--- src/rtl/debounce_pkg.sv ---
// Shared types and defaults for the three-channel switch debouncer.
// Imported by deb_chan and switch_debounce3.
package debounce_pkg;

    typedef enum logic {
        IDLE  = 1'b0,
        COUNT = 1'b1
    } deb_state_t;

    localparam int DEF_STABLE_CYCLES = 16;
    localparam int DEF_CNT_W         = 16;

    // Bit positions of each switch within sw_in.
    localparam int SW_A = 2;
    localparam int SW_B = 1;
    localparam int SW_C = 0;

endpackage

--- src/rtl/switch_debounce3_deb_chan.sv ---
// Single-bit debounce channel: two-flop synchroniser followed by an IDLE/COUNT
// stability FSM. upd pulses for one cycle together with each output update.
module deb_chan
    import debounce_pkg::*;
#(
    parameter int STABLE_CYCLES = DEF_STABLE_CYCLES,
    parameter int CNT_W         = DEF_CNT_W
) (
    input  logic clk,
    input  logic rst,
    input  logic din,
    output logic dout,
    output logic upd,
    output logic busy
);

    localparam logic [CNT_W-1:0] CNT_LAST = CNT_W'(STABLE_CYCLES - 1);
    localparam logic [CNT_W-1:0] CNT_ONE  = CNT_W'(1);

    logic             s1;
    logic             s2;
    deb_state_t       state;
    deb_state_t       state_nxt;
    logic [CNT_W-1:0] cnt;
    logic [CNT_W-1:0] cnt_nxt;
    logic             dout_nxt;
    logic             fire;

    // din is asynchronous; only s2 is safe to use downstream.
    always_ff @(posedge clk or posedge rst) begin
        if (rst) begin
            s1 <= 1'b0;
            s2 <= 1'b0;
        end else begin
            s1 <= din;
            s2 <= s1;
        end
    end

    always_ff @(posedge clk or posedge rst) begin
        if (rst) begin
            state <= IDLE;
            cnt   <= '0;
            dout  <= 1'b0;
            upd   <= 1'b0;
        end else begin
            state <= state_nxt;
            cnt   <= cnt_nxt;
            dout  <= dout_nxt;
            upd   <= fire;
        end
    end

    always_comb begin
        // NOTE: every output of this block gets a default first so no path can infer a latch.
        state_nxt = state;
        cnt_nxt   = cnt;
        dout_nxt  = dout;
        fire      = 1'b0;
        unique case (state)
            IDLE: begin
                if (s2 != dout) begin
                    state_nxt = COUNT;
                    cnt_nxt   = CNT_ONE;
                end else begin
                    cnt_nxt   = '0;
                end
            end
            COUNT: begin
                if (s2 == dout) begin
                    // Bounce back: discard the candidate and restart the window later.
                    state_nxt = IDLE;
                    cnt_nxt   = '0;
                end else if (cnt == CNT_LAST) begin
                    state_nxt = IDLE;
                    cnt_nxt   = '0;
                    dout_nxt  = s2;
                    fire      = 1'b1;
                end else begin
                    cnt_nxt   = cnt + CNT_ONE;
                end
            end
            default: begin
                state_nxt = IDLE;
                cnt_nxt   = '0;
            end
        endcase
    end

    assign busy = (state == COUNT);

endmodule

--- src/rtl/switch_debounce3.sv ---
// Three-switch debouncer feeding a/b/c, with a change strobe and settled flag.
// Define SWITCH_DEBOUNCE3_CHG_CNT_EN to add the 8-bit chg_count output.
module switch_debounce3
    import debounce_pkg::*;
#(
    parameter int STABLE_CYCLES = DEF_STABLE_CYCLES,
    parameter int CNT_W         = DEF_CNT_W
) (
    input  logic       clk,
    input  logic       rst,
    input  logic [2:0] sw_in,
    output logic       a,
    output logic       b,
    output logic       c,
    output logic       changed,
`ifdef SWITCH_DEBOUNCE3_CHG_CNT_EN
    output logic       settled,
    output logic [7:0] chg_count
`else
    output logic       settled
`endif
);

    logic [2:0] level;
    logic [2:0] upd;
    logic [2:0] busy;

    for (genvar i = 0; i < 3; i++) begin : g_chan
        deb_chan #(
            .STABLE_CYCLES(STABLE_CYCLES),
            .CNT_W        (CNT_W)
        ) u_chan (
            .clk (clk),
            .rst (rst),
            .din (sw_in[i]),
            .dout(level[i]),
            .upd (upd[i]),
            .busy(busy[i])
        );
    end

    assign a = level[SW_A];
    assign b = level[SW_B];
    assign c = level[SW_C];

    // Simultaneous updates merge into a single pulse.
    always_ff @(posedge clk or posedge rst) begin
        if (rst) begin
            changed <= 1'b0;
        end else begin
            changed <= |upd;
        end
    end

    assign settled = ~|busy;

`ifdef SWITCH_DEBOUNCE3_CHG_CNT_EN
    always_ff @(posedge clk or posedge rst) begin
        if (rst) begin
            chg_count <= 8'd0;
        end else if (changed) begin
            chg_count <= chg_count + 8'd1;
        end
    end
`endif

endmodule

--- config.mk ---
export PLATFORM = ihp-sg13g2
export DESIGN_NAME = switch_debounce3
export DESIGN_NICKNAME = d
export VERILOG_FILES = /design/src/rtl/debounce_pkg.sv /design/src/rtl/switch_debounce3_deb_chan.sv /design/src/rtl/switch_debounce3.sv
export SDC_FILE = /design/constraint.sdc
export NUM_CORES = 1
export LEC_CHECK = 0
export ABC_AREA = 1
export ABC_CLOCK_PERIOD_IN_PS = 1550
export BUFFER_PORTS_ARGS = -buffer_cell sg13g2_buf_2
export CAP_MARGIN = 20
export CORE_UTILIZATION = 55
export CTS_BUF_LIST = sg13g2_buf_8
export CTS_CLUSTER_DIAMETER = 120
export DETAILED_ROUTE_END_ITERATION = 8
export PLACE_DENSITY = 0.82
export SLEW_MARGIN = 20
export SYNTH_ARGS = -nofsm -noshare
export SYNTH_HDL_FRONTEND = slang
export SYNTH_SLANG_ARGS = --single-unit
export TNS_END_PERCENT = 10
--- constraint.sdc ---
create_clock -name clk -period 1.55 [get_ports clk]
set_input_delay 0.31 -clock clk [delete_from_list [all_inputs] [get_ports clk]]
set_output_delay 0.31 -clock clk [all_outputs]
set_load 0.005 [all_outputs]
---- Word-level counts from Yosys, hierarchy flattened ----
Cells that the tools add are included.
operators by class
  $add $sub $neg .......................... 3
  equality and inequality tests ........... 9
  mux-type cells .......................... 33
  bitwise logic cells ..................... 6
  reduce and logical (&&, ||, !) cells .... 6
operator list
  operator                                                           count
  16-bit two-way mux                                                 6
  16-bit one-hot mux with 2 select lines                             3
  16-bit by 1-bit adder with 16-bit output (second input constant)   3
  16-bit by 4-bit == test with 1-bit output (second input constant)  3
  1-bit two-way mux                                                  21
  3-bit AND reduction                                                3
  1-bit NOT                                                          6
  1-bit one-hot mux with 2 select lines                              3
  3-bit OR reduction                                                 2
  1-bit == test                                                      3
  1-bit inequality test                                              3
  1-bit logical NOT                                                  1
storage, ports and cells
  flip-flop bits (word level) ............. 64
  bits of input ports ..................... 5
  output and inout bits ................... 5
  logic and storage cells ................. 76

---- Logic depth before layout (Yosys ltp) ----
Gate-level depths: netlist (run 1).
  word-level depth ........................ 4
  mapped depth ............................ 9

---- Cells and area by module ----
A second synthesis (run 1) with hierarchy kept.
second synthesis, totals
  cells, all modules ...................... 290
  area, all modules ....................... 5103.9 um2
modules (own cells, without submodules)
  module            instances  cells each  area each (um2)
  deb_chan          3          95          1669.2
  switch_debounce3  1          5           96.2

---- Worst setup path before layout (run 1) ----
No wires, ideal clock.
  path kind ............................... register to register
  from .................................... register g_chan[2].u_chan.cnt[0]
  to ...................................... register g_chan[2].u_chan.cnt[15]
  arrival ................................. 1.219 ns
  required time ........................... 1.430 ns
  setup slack ............................. 0.211 ns
  cell stages (with the launch flop) ...... 10
  path buffers ............................ 0
  cell sequence ........................... dfrbpq_1 -> nand2_2 -> nor3_2 -> nand4_1 -> nor3_2 -> nand4_1 -> nor3_2 -> nand2_2 -> nand2b_2 -> nor2b_2
between the ends
  longest elaborated chain between the ends .. 4
  elaborated cells on any way between the ends .. 5
RTL lines
  item                                                                                                   line                                                              source
  start, declared                                                                                        switch_debounce3_deb_chan.sv:24                                   logic [CNT_W-1:0] cnt;
  start signal, assigned                                                                                 switch_debounce3_deb_chan.sv:48                                   cnt <= cnt_nxt;
  16-bit by 1-bit adder with 16-bit output or 16-bit by 4-bit == test with 1-bit output (tied branches)  switch_debounce3_deb_chan.sv:80, switch_debounce3_deb_chan.sv:74
  16-bit two-way mux *                                                                                   switch_debounce3_deb_chan.sv:74                                   end else if (cnt == CNT_LAST) begin
  16-bit two-way mux *                                                                                   switch_debounce3_deb_chan.sv:70                                   if (s2 == dout) begin
  16-bit one-hot mux with 2 select lines *                                                               switch_debounce3_deb_chan.sv:60                                   unique case (state)
  named net g_chan[2].u_chan.cnt_nxt[15]                                                                 switch_debounce3_deb_chan.sv:25                                   logic [CNT_W-1:0] cnt_nxt;
The timed path passes the listed nets; every way through them passes the cells marked *.
A chain may end at the register's enable or synchronous reset.

---- Worst setup path in the final report (run 1) ----
  from .................................... register g_chan[2].u_chan.cnt[1]
  to ...................................... register g_chan[2].u_chan.cnt[15]
Same word-level chain as after synthesis.

==> results of run 1 <==
area by class of cell:
class / count / area, µm²
inverter: 40 / 219.5
fill: 395 / 2994
clock buffer: 17 / 401.0
multi-input combinational: 173 / 1660
timing repair buffer: 26 / 210.5
sequential: 64 / 3137
state kept, by name (all words and copies together), names as in the netlist:
| name | flops |
|---|---|
| changed | 1 |
| g_chan.u_chan.cnt | 48 |
| g_chan.u_chan.dout | 3 |
| g_chan.u_chan.busy | 3 |
| g_chan.u_chan.s1 | 3 |
| g_chan.u_chan.s2 | 3 |
| g_chan.u_chan.upd | 3 |
power groups by stage:
stage / registers [mW] / clock network (mW) / logic (mW)
finish: 2.26 / 1.21 / 0.0596
floorplan: 2.27 / 0 / 0.0387
CTS: 2.26 / 1.24 / 0.0613
global route: 2.26 / 1.31 / 0.0688
detailed placement: 2.28 / 0 / 0.0605
global placement: 2.28 / 0 / 0.0588
logic make-up (layout without fill, tap and decap cells):
family                    count (synthesis)  in the layout
muxes                                     3              3
AOI/OAI and AO/OA                        15             15
buffers and inverters                    43             83
DFF                                      64             64
and+or+nand+nor                         152            152
xor gates and xnor gates                  3              3
worst max-delay path: stages (launching register included):
cell      delay (ns)
dfrbpq_1        0.19
nand2_2         0.07
nor3_2          0.14
nand4_1         0.17
nor3_2          0.16
nand4_1         0.21
nor3_2          0.18
nand3_1         0.13
nand2_1         0.07
nor2b_2         0.03
metrics by stage:
stage	cell area, µm²	utilization, %
3_5_place_dp	5225	60.61
5_1_grt	5628	65.28
3_3_place_gp	5225	60.61
4_1_cts	5626	65.26
2_1_floorplan	5037	-
6_report	5628	65.28
cell usage after synthesis, drive strengths merged:
master	instances
xor2	3
nor2b	12
nand2b	3
or3	1
nor3	40
nand4	6
nand2	21
nand3	3
o21ai	6
nor4	12
buf	3
mux2	3
and4	3
a21oi	9
dfrbpq	64
nor2	45
inv	40
and2	6
repair_timing:
action                     CTS  global route
hold endpoints to repair     0             0
gates resized for setup      0             1
setup endpoints to repair    0             5
hold buffers                 0             0
path summary, 6_finish.rpt:
| kind | start | endpoint | slack, ns | cells past startpoint |
|---|---|---|---|---|
| worst min register to register | g_chan[0].u_chan.s1 | g_chan[0].u_chan.s2 | 0.19 | 0 |
| max in group asynchronous | rst | g_chan[1].u_chan.dout | 0.76 | 4 |
| worst max register to register | g_chan[2].u_chan.cnt[1] | g_chan[2].u_chan.cnt[15] | 0.07 | 9 |
| worst min-delay path | sw_in[1] | g_chan[1].u_chan.s1 | 0.18 | 1 |
| worst max-delay path | g_chan[2].u_chan.cnt[1] | g_chan[2].u_chan.cnt[15] | 0.07 | 9 |
| min in group asynchronous | rst | g_chan[2].u_chan.dout | 0.36 | 2 |
metal layers:
layer	vias to the layer above	track usage (%)	wire length (µm)
Metal5	-	0	5
Metal4	2	0	68
Metal3	32	8.613	2778
Metal2	840	14.78	3536
Metal1	1055	-	-
==> key figures, run 1 <==
Run
  • Max-cap violations: 0

Clock tree
  • Setup Buffers After CTS: 0
  • CTS Root Cell: buf_8
  • CTS tree: built
  • Bufs on Longest Clock Path: 2
  • Reg clk slew, reported paths: 0.03 ns
  • Clk sinks: 64
  • Worst skew pair latency: 0.22 ns
  • Cts bufs inserted: 17
  • H-Tree Depth: 4

Yosys
  • Leading area contributor after synthesis: dfrbpq_1
  • Xor-xnor portion of the synthesized cell area: 0.8649%
  • YS warnings: 1
  • Synth cell types: 21
  • Post-synthesis mux area share: 1.081%
  • Post-Synthesis Cells: 280
  • Main combinational cell family by area after synthesis: simple AND/OR/NAND/NOR gates
  • Seq cells post-synth: 64
  • Post-synthesis compound-gate area fraction: 2.703%
  • Mean Syn Cell Area: 17.98 µm²
  • Synth Cell Area: 5035 µm²
  • Simple-gate share of the synthesized area: 28.32%
  • Sequential share of the synthesized area: 62.27%
  • Syn_nets: 285
  • Synth top area share: 62.27%
  • Synth top area cells: dfrbpq_1 (62%), nor2_1 (6.5%), nor3_1 (5.6%)

Timing
  • Final number of hold-violating endpoints: 0
  • Worst-Margin Slew: 0.2208 ns
  • Final setup fails: 0
  • Fmax: 677.8 MHz
  • Final slew viol count: 0
  • Hold_ws: 0.1761 ns
  • Max-fanout violation count: 1
  • RSZ-0062 raised after global routing: yes
  • Tmin final: 1.475 ns
  • Final WS setup: 0.07474 ns
  • Headroom to the max-slew limit: 91.19%
  • Setup TNS: 0 ns
  • Final Cycle Share: 95.18%
  • Worst Skew: 0.007179 ns

Routing
  • Wire per inst: 19.97 µm
  • Final wirelength: 6.389 mm
  • Residual DRC: 0
  • Final ANT Viol Nets: 0
  • Starting DRT DRC Count: 74
  • Vias per cell: 6.028
  • DR pass1 iterations: 4
  • Via Count: 1929

Power and ir drop
  • Static Leak: 222.9 nW
  • Peak VDD IR: 7.779 mV
  • Cell Int Power: 3.061 mW
  • Flop pwr share: 63.9%
  • Clock power share: 34.4%
  • Switching Share: 13.39%
  • Logic pwr share: 1.7%
  • P_sw: 0.4732 mW
  • Pwr Density: 627.9 nW/µm²
  • Pwr Total: 3.534 mW

Finish
  • Most common cell after layout, fill and taps aside: dfrbpq_1
  • Antenna diodes: 0
  • Share of cells above drive strength 1: 16.25%
  • Layout area overhead: 11.78%
  • Final std cells w/o fill: 320
  • Final nets: 327
  • Most frequent cells in the layout: dfrbpq_1 (63), nor2_1 (45), inv_1 (39)

Placed design
  • PortBufs: 9
  • Placer congestion estimate: 0.4611
  • Place WS: 0.06174 ns
  • HPWL after DPL: 4.798 mm
  • Placed Instances: 303

Floorplan
  • Die X-Extent: 130.7 µm
  • Row count: 24
  • Area of the die: 17080 µm²
  • I/O pin cnt: 10
  • Initial Util: 58.40%
  • Core box area: 8622 µm²
  • Die Height: 130.7 µm
  • # Taps: 0

GRT
  • First-pass GRT wire length: 10.88 mm
  • Largest net degree at the start of global routing: 17
  • Overflow after GRT: 0
  • GRT Overall Usage: 5.655%
  • Vias in the first global route: 1932
  • Initial antenna violation count: 0

Worst setup path
  • Crit-path max FO: 5
  • Crit Path Category: register to register
  • CP Launch Type: register
  • CP arrival: 1.58 ns
  • Worst path required time: 1.66 ns
  • CP Capture Type: register

Worst hold path
  • Worst Hold Class: input port to register

Status
  • Outcome: finished, violations left
  • Failing checks: max-fanout violations
No activity file was read; power rests on OpenSTA's default activity.
==> run 2, diff against run 1 <==
--- a/config.mk
+++ b/config.mk
@@ -6,7 +6,7 @@
 export NUM_CORES = 1
 export LEC_CHECK = 0
 export ABC_AREA = 1
-export ABC_CLOCK_PERIOD_IN_PS = 1550
+export ABC_CLOCK_PERIOD_IN_PS = 1200
 export BUFFER_PORTS_ARGS = -buffer_cell sg13g2_buf_2
 export CAP_MARGIN = 20
 export CORE_UTILIZATION = 55
==> constraint.sdc (replaced) <==
create_clock -name clk -period 1.2 [get_ports clk]
set_input_delay 0.24 -clock clk [delete_from_list [all_inputs] [get_ports clk]]
set_output_delay 0.24 -clock clk [all_outputs]
set_load 0.005 [all_outputs]
==> run 2 against run 1 <==
  * The run ends with max-fanout violations, negative setup slack unresolved
  * Global-route usage grew 0.71 points
  * Die area did not move
  * Clock skew decreased by 0.0044 ns
  * Critical path depth did not move
  * Via count is 6.6% higher
  * Fmax increased by 13%
  * Worst hold slack got worse by 0.070 ns
  * Sequential power is 29% higher
  * Cell count grew 8.4%
  * Non-clock buffer count grew 27
  * Routed wire length up 14%
  * First-iteration DRC count increased by 74%
  * Largest cell class unchanged
==> key figures, run 2 (synthesis results as in run 1) <==
Timing
  • Final number of hold-violating endpoints: 0 (unchanged)
  • Headroom to the max-slew limit: 90.94% (-0.26 points)
  • Tmin final: 1.301 ns (-0.1739 ns)
  • Final WS setup: -0.1014 ns (-0.1761 ns)
  • Hold_ws: 0.1057 ns (-0.07045 ns)
  • Worst Skew: 0.002809 ns (-0.004370 ns)
  • Final Cycle Share: 108.4% (+13 points)
  • Max-fanout violation count: 1 (unchanged)
  • Final setup fails: 11 (+11)
  • Fmax: 768.4 MHz (+13%)
  • Final slew viol count: 0 (unchanged)
  • Worst-Margin Slew: 0.2272 ns (+0.006400 ns)
  • RSZ-0062 raised after global routing: yes

Routing
  • DR pass1 iterations: 4 (unchanged)
  • Residual DRC: 0 (unchanged)
  • Final ANT Viol Nets: 0 (unchanged)
  • Starting DRT DRC Count: 129 (+74%)
  • Wire per inst: 20.96 µm (+5.0%)
  • Final wirelength: 7.272 mm (+14%)
  • Vias per cell: 5.928 (-1.7%)
  • Via Count: 2057 (+6.6%)

Finish
  • Reg with most FFs: g_chan.u_chan.cnt
  • Most common cell after layout, fill and taps aside: dfrbpq_1
  • Final nets: 354 (+8.3%)
  • Max reg flops: 48 (unchanged)
  • FF+latch area: 3146 µm² (+0.29%)
  • Share of cells above drive strength 1: 20.46% (+4.2 points)
  • Filler cells: 389 (-1.5%)
  • Most frequent cells in the layout: dfrbpq_1 (58), nor2_1 (44), buf_1 (37)
  • Antenna diodes: 0 (unchanged)
  • Layout area overhead: 16.79%
  • Footprint of the multi-input gates: 1693 µm² (+2.0%)

Worst setup path
  • Worst path required time: 1.30 ns (-0.36 ns)
  • CP arrival: 1.40 ns (-0.18 ns)
  • CP Launch Type: register
  • Crit-path max FO: 4 (-1)
  • CP Capture Type: register
  • Crit Path Category: register to register

Power and ir drop
  • Logic pwr share: 2.0% (+0.3 points)
  • Flop pwr share: 63.6% (-0.3 points)
  • Pwr Total: 4.589 mW (+30%)
  • Pwr Density: 780.4 nW/µm² (+24%)
  • Clock power share: 34.4% (about the same)
  • Cell Int Power: 3.963 mW (+29%)
  • Static Leak: 208.6 nW (-6.4%)
  • Switching Share: 13.63% (+0.24 points)
  • Peak VDD IR: 20.09 mV (+160%)
  • P_sw: 0.6256 mW (+32%)

Clock tree
  • Bufs on Longest Clock Path: 2 (unchanged)
  • CTS Root Cell: buf_8
  • Cts bufs inserted: 17 (unchanged)
  • Reg clk slew, reported paths: 0.03 ns (about the same)
  • Setup Buffers After CTS: 0 (unchanged)
  • CTS tree: built
  • Post-CTS Resized: 4 (+4)
  • H-Tree Depth: 4 (unchanged)
  • Cts hold-fix bufs: 0 (unchanged)
  • Clk sinks: 64 (unchanged)
  • Worst skew pair latency: 0.22 ns (about the same)

GRT
  • GR Layer Usage Metal2: 16.86% (+2.1 points)
  • Vias in the first global route: 2169 (+12%)
  • Initial antenna violation count: 0 (unchanged)
  • Metal4 Track Usage GR: 0.1364% (+0.14 points)
  • GRT Overall Usage: 6.366% (+0.71 points)
  • Largest net degree at the start of global routing: 17 (unchanged)
  • Overflow after GRT: 0 (unchanged)
  • GRT Metal3 Usage: 9.431% (+0.82 points)
  • GRT Max-Usage Layer: Metal2
  • First-pass GRT wire length: 12.17 mm (+12%)

Floorplan
  • Row count: 24 (unchanged)
  • Core box area: 8622 µm² (unchanged)
  • # Taps: 0 (unchanged)
  • Area of the die: 17080 µm² (unchanged)
  • Die X-Extent: 130.7 µm (unchanged)
  • Die Height: 130.7 µm (unchanged)
  • Initial Util: 58.40% (unchanged)
  • I/O pin cnt: 10 (unchanged)

Run
  • Max-cap violations: 0 (unchanged)

Placed design
  • HPWL after DPL: 5.386 mm (+12%)
  • Place WS: -0.08438 ns (-0.1461 ns)
  • Placer congestion estimate: 0.4620 (+0.20%)
  • PortBufs: 9 (unchanged)

Status
  • Outcome: finished, violations left
  • Failing checks: max-fanout violations, negative setup slack

Worst hold path
  • Worst Hold Class: input port to register
==> run 2: changes by cell type in the layout (fill, tap and decap cells not counted), moves of 3 or more <==
cell      change
dfrbpq_2      +5
dfrbpq_1      -5
buf_1        +23
buf_2         +4
inv_1         -4
nor3_2        +3
inv_2         +4
nor3_1        -3
==> run 2: final timing paths <==
check | from | endpoint | slack (ns) | cells past startpoint
hold reg to reg | g_chan[0].u_chan.s1 | g_chan[0].u_chan.s2 | 0.19 | 0
setup / recovery | g_chan[1].u_chan.cnt[2] | g_chan[1].u_chan.cnt[15] | -0.10 | 9
setup reg to reg | g_chan[1].u_chan.cnt[2] | g_chan[1].u_chan.cnt[15] | -0.10 | 9
hold / removal | sw_in[1] | g_chan[1].u_chan.s1 | 0.11 | 1
max in group asynchronous | rst | g_chan[1].u_chan.cnt[1] | 0.57 | 4
min in group asynchronous | rst | g_chan[2].u_chan.cnt[13] | 0.27 | 2
==> run 2: layer usage <==
| layer | up-vias | part of all wire, % | wire [µm] |
|---|---|---|---|
| Metal3 | 30 | 40 | 2945 |
| Metal5 | - | 0 | 0 |
| Metal4 | 0 | 2.3 | 166 |
| Metal2 | 916 | 57 | 4161 |
| Metal1 | 1111 | - | - |
==> run 2: final cells by class <==
type / count / area share (%)
clock buffers: 17 / 6.819
flip-flops and latches: 64 / 53.50
inverters: 40 / 3.857
repair buffers: 53 / 7.035
multi-input cells: 173 / 28.79
==> run 2: critical path, cell delays in order, from the launching register on <==
cell      delay (ns)
dfrbpq_1        0.18
inv_1           0.05
nor3_2          0.11
nand4_1         0.15
nor3_2          0.12
nand4_1         0.17
nor3_2          0.19
nand2_2         0.09
nand2b_2        0.04
nor2b_2         0.09
==> run 2: stage by stage <==
stage          setup TNS [ns]  instances  cell area [µm²]  utilization (%)
2_1_floorplan         -0.7724        280             5037                -
3_3_place_gp         -0.09766        330             5425            62.92
3_5_place_dp          -0.4635        330             5425            62.92
4_1_cts               -0.5842        347             5839            67.72
5_1_grt                -2.462        347             5880            68.20
6_report              -0.5362        347             5880            68.20
==> run 2: power groups by stage <==
stage | registers (mW) | clock network [mW] | logic (mW)
after global placement | 2.94 | 0 | 0.0863
after CTS | 2.92 | 1.60 | 0.0920
final | 2.92 | 1.58 | 0.0917
after floorplan | 2.94 | 0 | 0.0500
after global routing | 2.92 | 1.69 | 0.104
after detailed placement | 2.94 | 0 | 0.0901
==> run 3, diff against run 2 <==
--- a/config.mk
+++ b/config.mk
@@ -6,14 +6,15 @@
 export NUM_CORES = 1
 export LEC_CHECK = 0
 export ABC_AREA = 1
-export ABC_CLOCK_PERIOD_IN_PS = 1200
+export ABC_CLOCK_PERIOD_IN_PS = 1410
 export BUFFER_PORTS_ARGS = -buffer_cell sg13g2_buf_2
 export CAP_MARGIN = 20
-export CORE_UTILIZATION = 55
+export CORE_UTILIZATION = 60
 export CTS_BUF_LIST = sg13g2_buf_8
 export CTS_CLUSTER_DIAMETER = 120
 export DETAILED_ROUTE_END_ITERATION = 8
-export PLACE_DENSITY = 0.82
+export MAX_ROUTING_LAYER = Metal4
+export PLACE_DENSITY = 0.85
 export SLEW_MARGIN = 20
 export SYNTH_ARGS = -nofsm -noshare
 export SYNTH_HDL_FRONTEND = slang
==> constraint.sdc (replaced) <==
create_clock -name clk -period 1.41 [get_ports clk]
set_input_delay 0.282 -clock clk [delete_from_list [all_inputs] [get_ports clk]]
set_output_delay 0.282 -clock clk [all_outputs]
set_load 0.005 [all_outputs]
==> run 3 against run 2 <==
  * The run ends with max-fanout violations unresolved
  * Clock power fell by 15%
  * Design area down 2.6%
  * Critical path type unchanged
  * Via count down 0.24%
  * Combinational power is 22% lower
  * Routed wire length shrank 1.7%
  * Cell count is 4.3% lower
  * Sequential cell count did not move
  * Fmax shrank 5.5%
==> key figures, run 3 (synthesis results as in run 1) <==
Status
  • Outcome: finished, violations left
  • Failing checks: max-fanout violations

Timing
  • Tmin final: 1.378 ns (+0.07639 ns)
  • Headroom to the max-slew limit: 90.44% (-0.49 points)
  • RSZ-0062 raised after global routing: yes
  • Max-fanout violation count: 1 (unchanged)
  • Final Cycle Share: 97.71% (-11 points)
  • Final setup fails: 0 (-11)
  • Final slew viol count: 0 (unchanged)
  • Fmax: 725.8 MHz (-5.5%)
  • Final number of hold-violating endpoints: 0 (unchanged)
  • Hold_ws: 0.1455 ns (+0.03977 ns)
  • Worst-Margin Slew: 0.2396 ns (+0.01239 ns)
  • Worst Skew: 0.009289 ns (+0.006480 ns)

Power and ir drop
  • Flop pwr share: 63.7% (about the same)
  • Cell Int Power: 3.367 mW (-15%)
  • Logic pwr share: 1.8% (-0.2 points)
  • Pwr Density: 680.8 nW/µm² (-13%)
  • P_sw: 0.5323 mW (-15%)
  • Switching Share: 13.65% (+0.018 points)
  • Peak VDD IR: 4.869 mV (-76%)
  • Clock power share: 34.5% (about the same)
  • Pwr Total: 3.900 mW (-15%)
  • Static Leak: 174.7 nW (-16%)

Clock tree
  • CTS tree: built
  • Reg clk slew, reported paths: 0.03 ns (about the same)
  • Clk sinks: 64 (unchanged)
  • H-Tree Depth: 4 (unchanged)
  • Cts bufs inserted: 17 (unchanged)
  • Worst skew pair latency: 0.22 ns (about the same)
  • CTS Root Cell: buf_8
  • Bufs on Longest Clock Path: 2 (unchanged)
  • Cts hold-fix bufs: 0 (unchanged)

Placed design
  • HPWL after DPL: 5.095 mm (-5.4%)
  • PortBufs: 9 (unchanged)
  • Placer congestion estimate: 0.5768 (+25%)

GRT
  • Initial antenna violation count: 0 (unchanged)
  • Overflow after GRT: 0 (unchanged)
  • Vias in the first global route: 2025 (-6.6%)
  • GRT Overall Usage: 9.523% (+3.2 points)
  • Largest net degree at the start of global routing: 17 (unchanged)
  • First-pass GRT wire length: 11.94 mm (-1.9%)

Routing
  • Via Count: 2052 (-0.24%)
  • Final ANT Viol Nets: 0 (unchanged)
  • Wire per inst: 21.53 µm (+2.8%)
  • Vias per cell: 6.181 (+4.3%)
  • Residual DRC: 0 (unchanged)
  • DR pass1 iterations: 4 (unchanged)
  • Final wirelength: 7.149 mm (-1.7%)
  • Starting DRT DRC Count: 102 (-21%)

Floorplan
  • Die X-Extent: 126.6 µm (-3.1%)
  • I/O pin cnt: 10 (unchanged)
  • Area of the die: 16030 µm² (-6.1%)
  • Die Height: 126.6 µm (-3.1%)
  • Initial Util: 63.50% (+5.1 points)
  • Row count: 23 (-4.2%)
  • Core box area: 7929 µm² (-8.0%)
  • # Taps: 0 (unchanged)

Finish
  • Most frequent cells in the layout: dfrbpq_1 (62), nor2_1 (44), inv_1 (39)
  • Utilization after layout: 72.24% (+4.0 points)
  • Antenna diodes: 0 (unchanged)
  • Reg with most FFs: g_chan.u_chan.cnt
  • Layout area overhead: 13.77%
  • Max reg flops: 48 (unchanged)
  • Share of cells above drive strength 1: 16.27% (-4.2 points)
  • Most common cell after layout, fill and taps aside: dfrbpq_1
  • Final nets: 339 (-4.2%)
  • Filler cells: 329 (-15%)

Worst setup path
  • Max incr delay on CP: 0.20 ns (about the same)
  • Slowest-stage cell, CP: dfrbpq_1
  • Worst path required time: 1.50 ns (+0.20 ns)
  • Crit Path Category: register to register
  • CP Launch Type: register
  • CP Capture Type: register
  • Top cell by count, worst path: nor3_2
  • CP bufs+invs: 1 (unchanged)
  • Crit path cell chain: nand2_2 -> nor3_2 -> nand4_1 -> nor3_2 -> nand4_1 -> buf_2 -> nor3_2 -> o21ai_1 -> nor2b_1
  • Crit-path max FO: 4 (unchanged)
  • CP arrival: 1.46 ns (+0.06 ns)
  • Top delay family on crit path: simple AND/OR/NAND/NOR gates

Worst hold path
  • Worst Hold Class: input port to register

Run
  • Max-cap violations: 0 (unchanged)
-- run 3: power groups by stage --
stage                     clock network, mW  registers (mW)  logic, mW
after floorplan                           0            2.50     0.0426
after global placement                    0            2.50     0.0669
after detailed placement                  0            2.50     0.0702
after CTS                              1.37            2.48     0.0713
after global routing                   1.45            2.48     0.0802
final                                  1.34            2.48     0.0712
-- run 3: layer usage --
metal   up-vias  GRT usage (%)  wire, µm
Metal5        -              -         0
Metal4        0        0.08905       245
Metal3       50          9.852      2881
Metal2      917          18.52      4023
Metal1     1085              -         -
-- run 3: per-stage QoR --
stage	area [µm²]	TNS (ns)	cells	worst slack, ns
6_report	5728	0	332	0.03224
5_1_grt	5728	-0.2875	332	-0.08292
4_1_cts	5694	0	329	0.008803
3_5_place_dp	5293	0	312	0.03639
3_3_place_gp	5293	0	312	0.1143
2_1_floorplan	5037	0	280	0.07134
-- run 3: path summary, 6_finish.rpt --
path / to / depth (start not counted) / slack, ns / start
worst min register to register: g_chan[0].u_chan.s2 / 0 / 0.19 / g_chan[0].u_chan.s1
worst max register to register: g_chan[1].u_chan.cnt[14] / 9 / 0.03 / g_chan[1].u_chan.cnt[0]
worst max-delay path: g_chan[1].u_chan.cnt[14] / 9 / 0.03 / g_chan[1].u_chan.cnt[0]
max in group asynchronous: g_chan[2].u_chan.cnt[3] / 4 / 0.69 / rst
worst min-delay path: g_chan[0].u_chan.s1 / 1 / 0.15 / sw_in[0]
min in group asynchronous: g_chan[2].u_chan.upd / 2 / 0.30 / rst
-- run 3: layout make-up --
| cell class | count | area, µm² | area share, % |
|---|---|---|---|
| Timing Repair Buffer | 38 | 301.2 | 5.258 |
| Inverter | 40 | 219.5 | 3.833 |
| Clock buffer | 17 | 401.0 | 7.000 |
| Sequential cell | 64 | 3139 | 54.80 |
| Multi-Input combinational cell | 173 | 1667 | 29.11 |
-- run 3: repair_timing --
action	4_1_cts	5_1_grt
resized for setup	0	4
endpoints found under the setup margin	0	8
endpoints found under the hold margin	0	0
setup buffers	0	3
-- run 3: worst reg2reg max path, stage delays in order (launching register included) --
cell	delay, ns
dfrbpq_1	0.20
nand2_2	0.08
nor3_2	0.09
nand4_1	0.18
nor3_2	0.12
nand4_1	0.11
buf_2	0.11
nor3_2	0.15
o21ai_1	0.10
nor2b_1	0.10
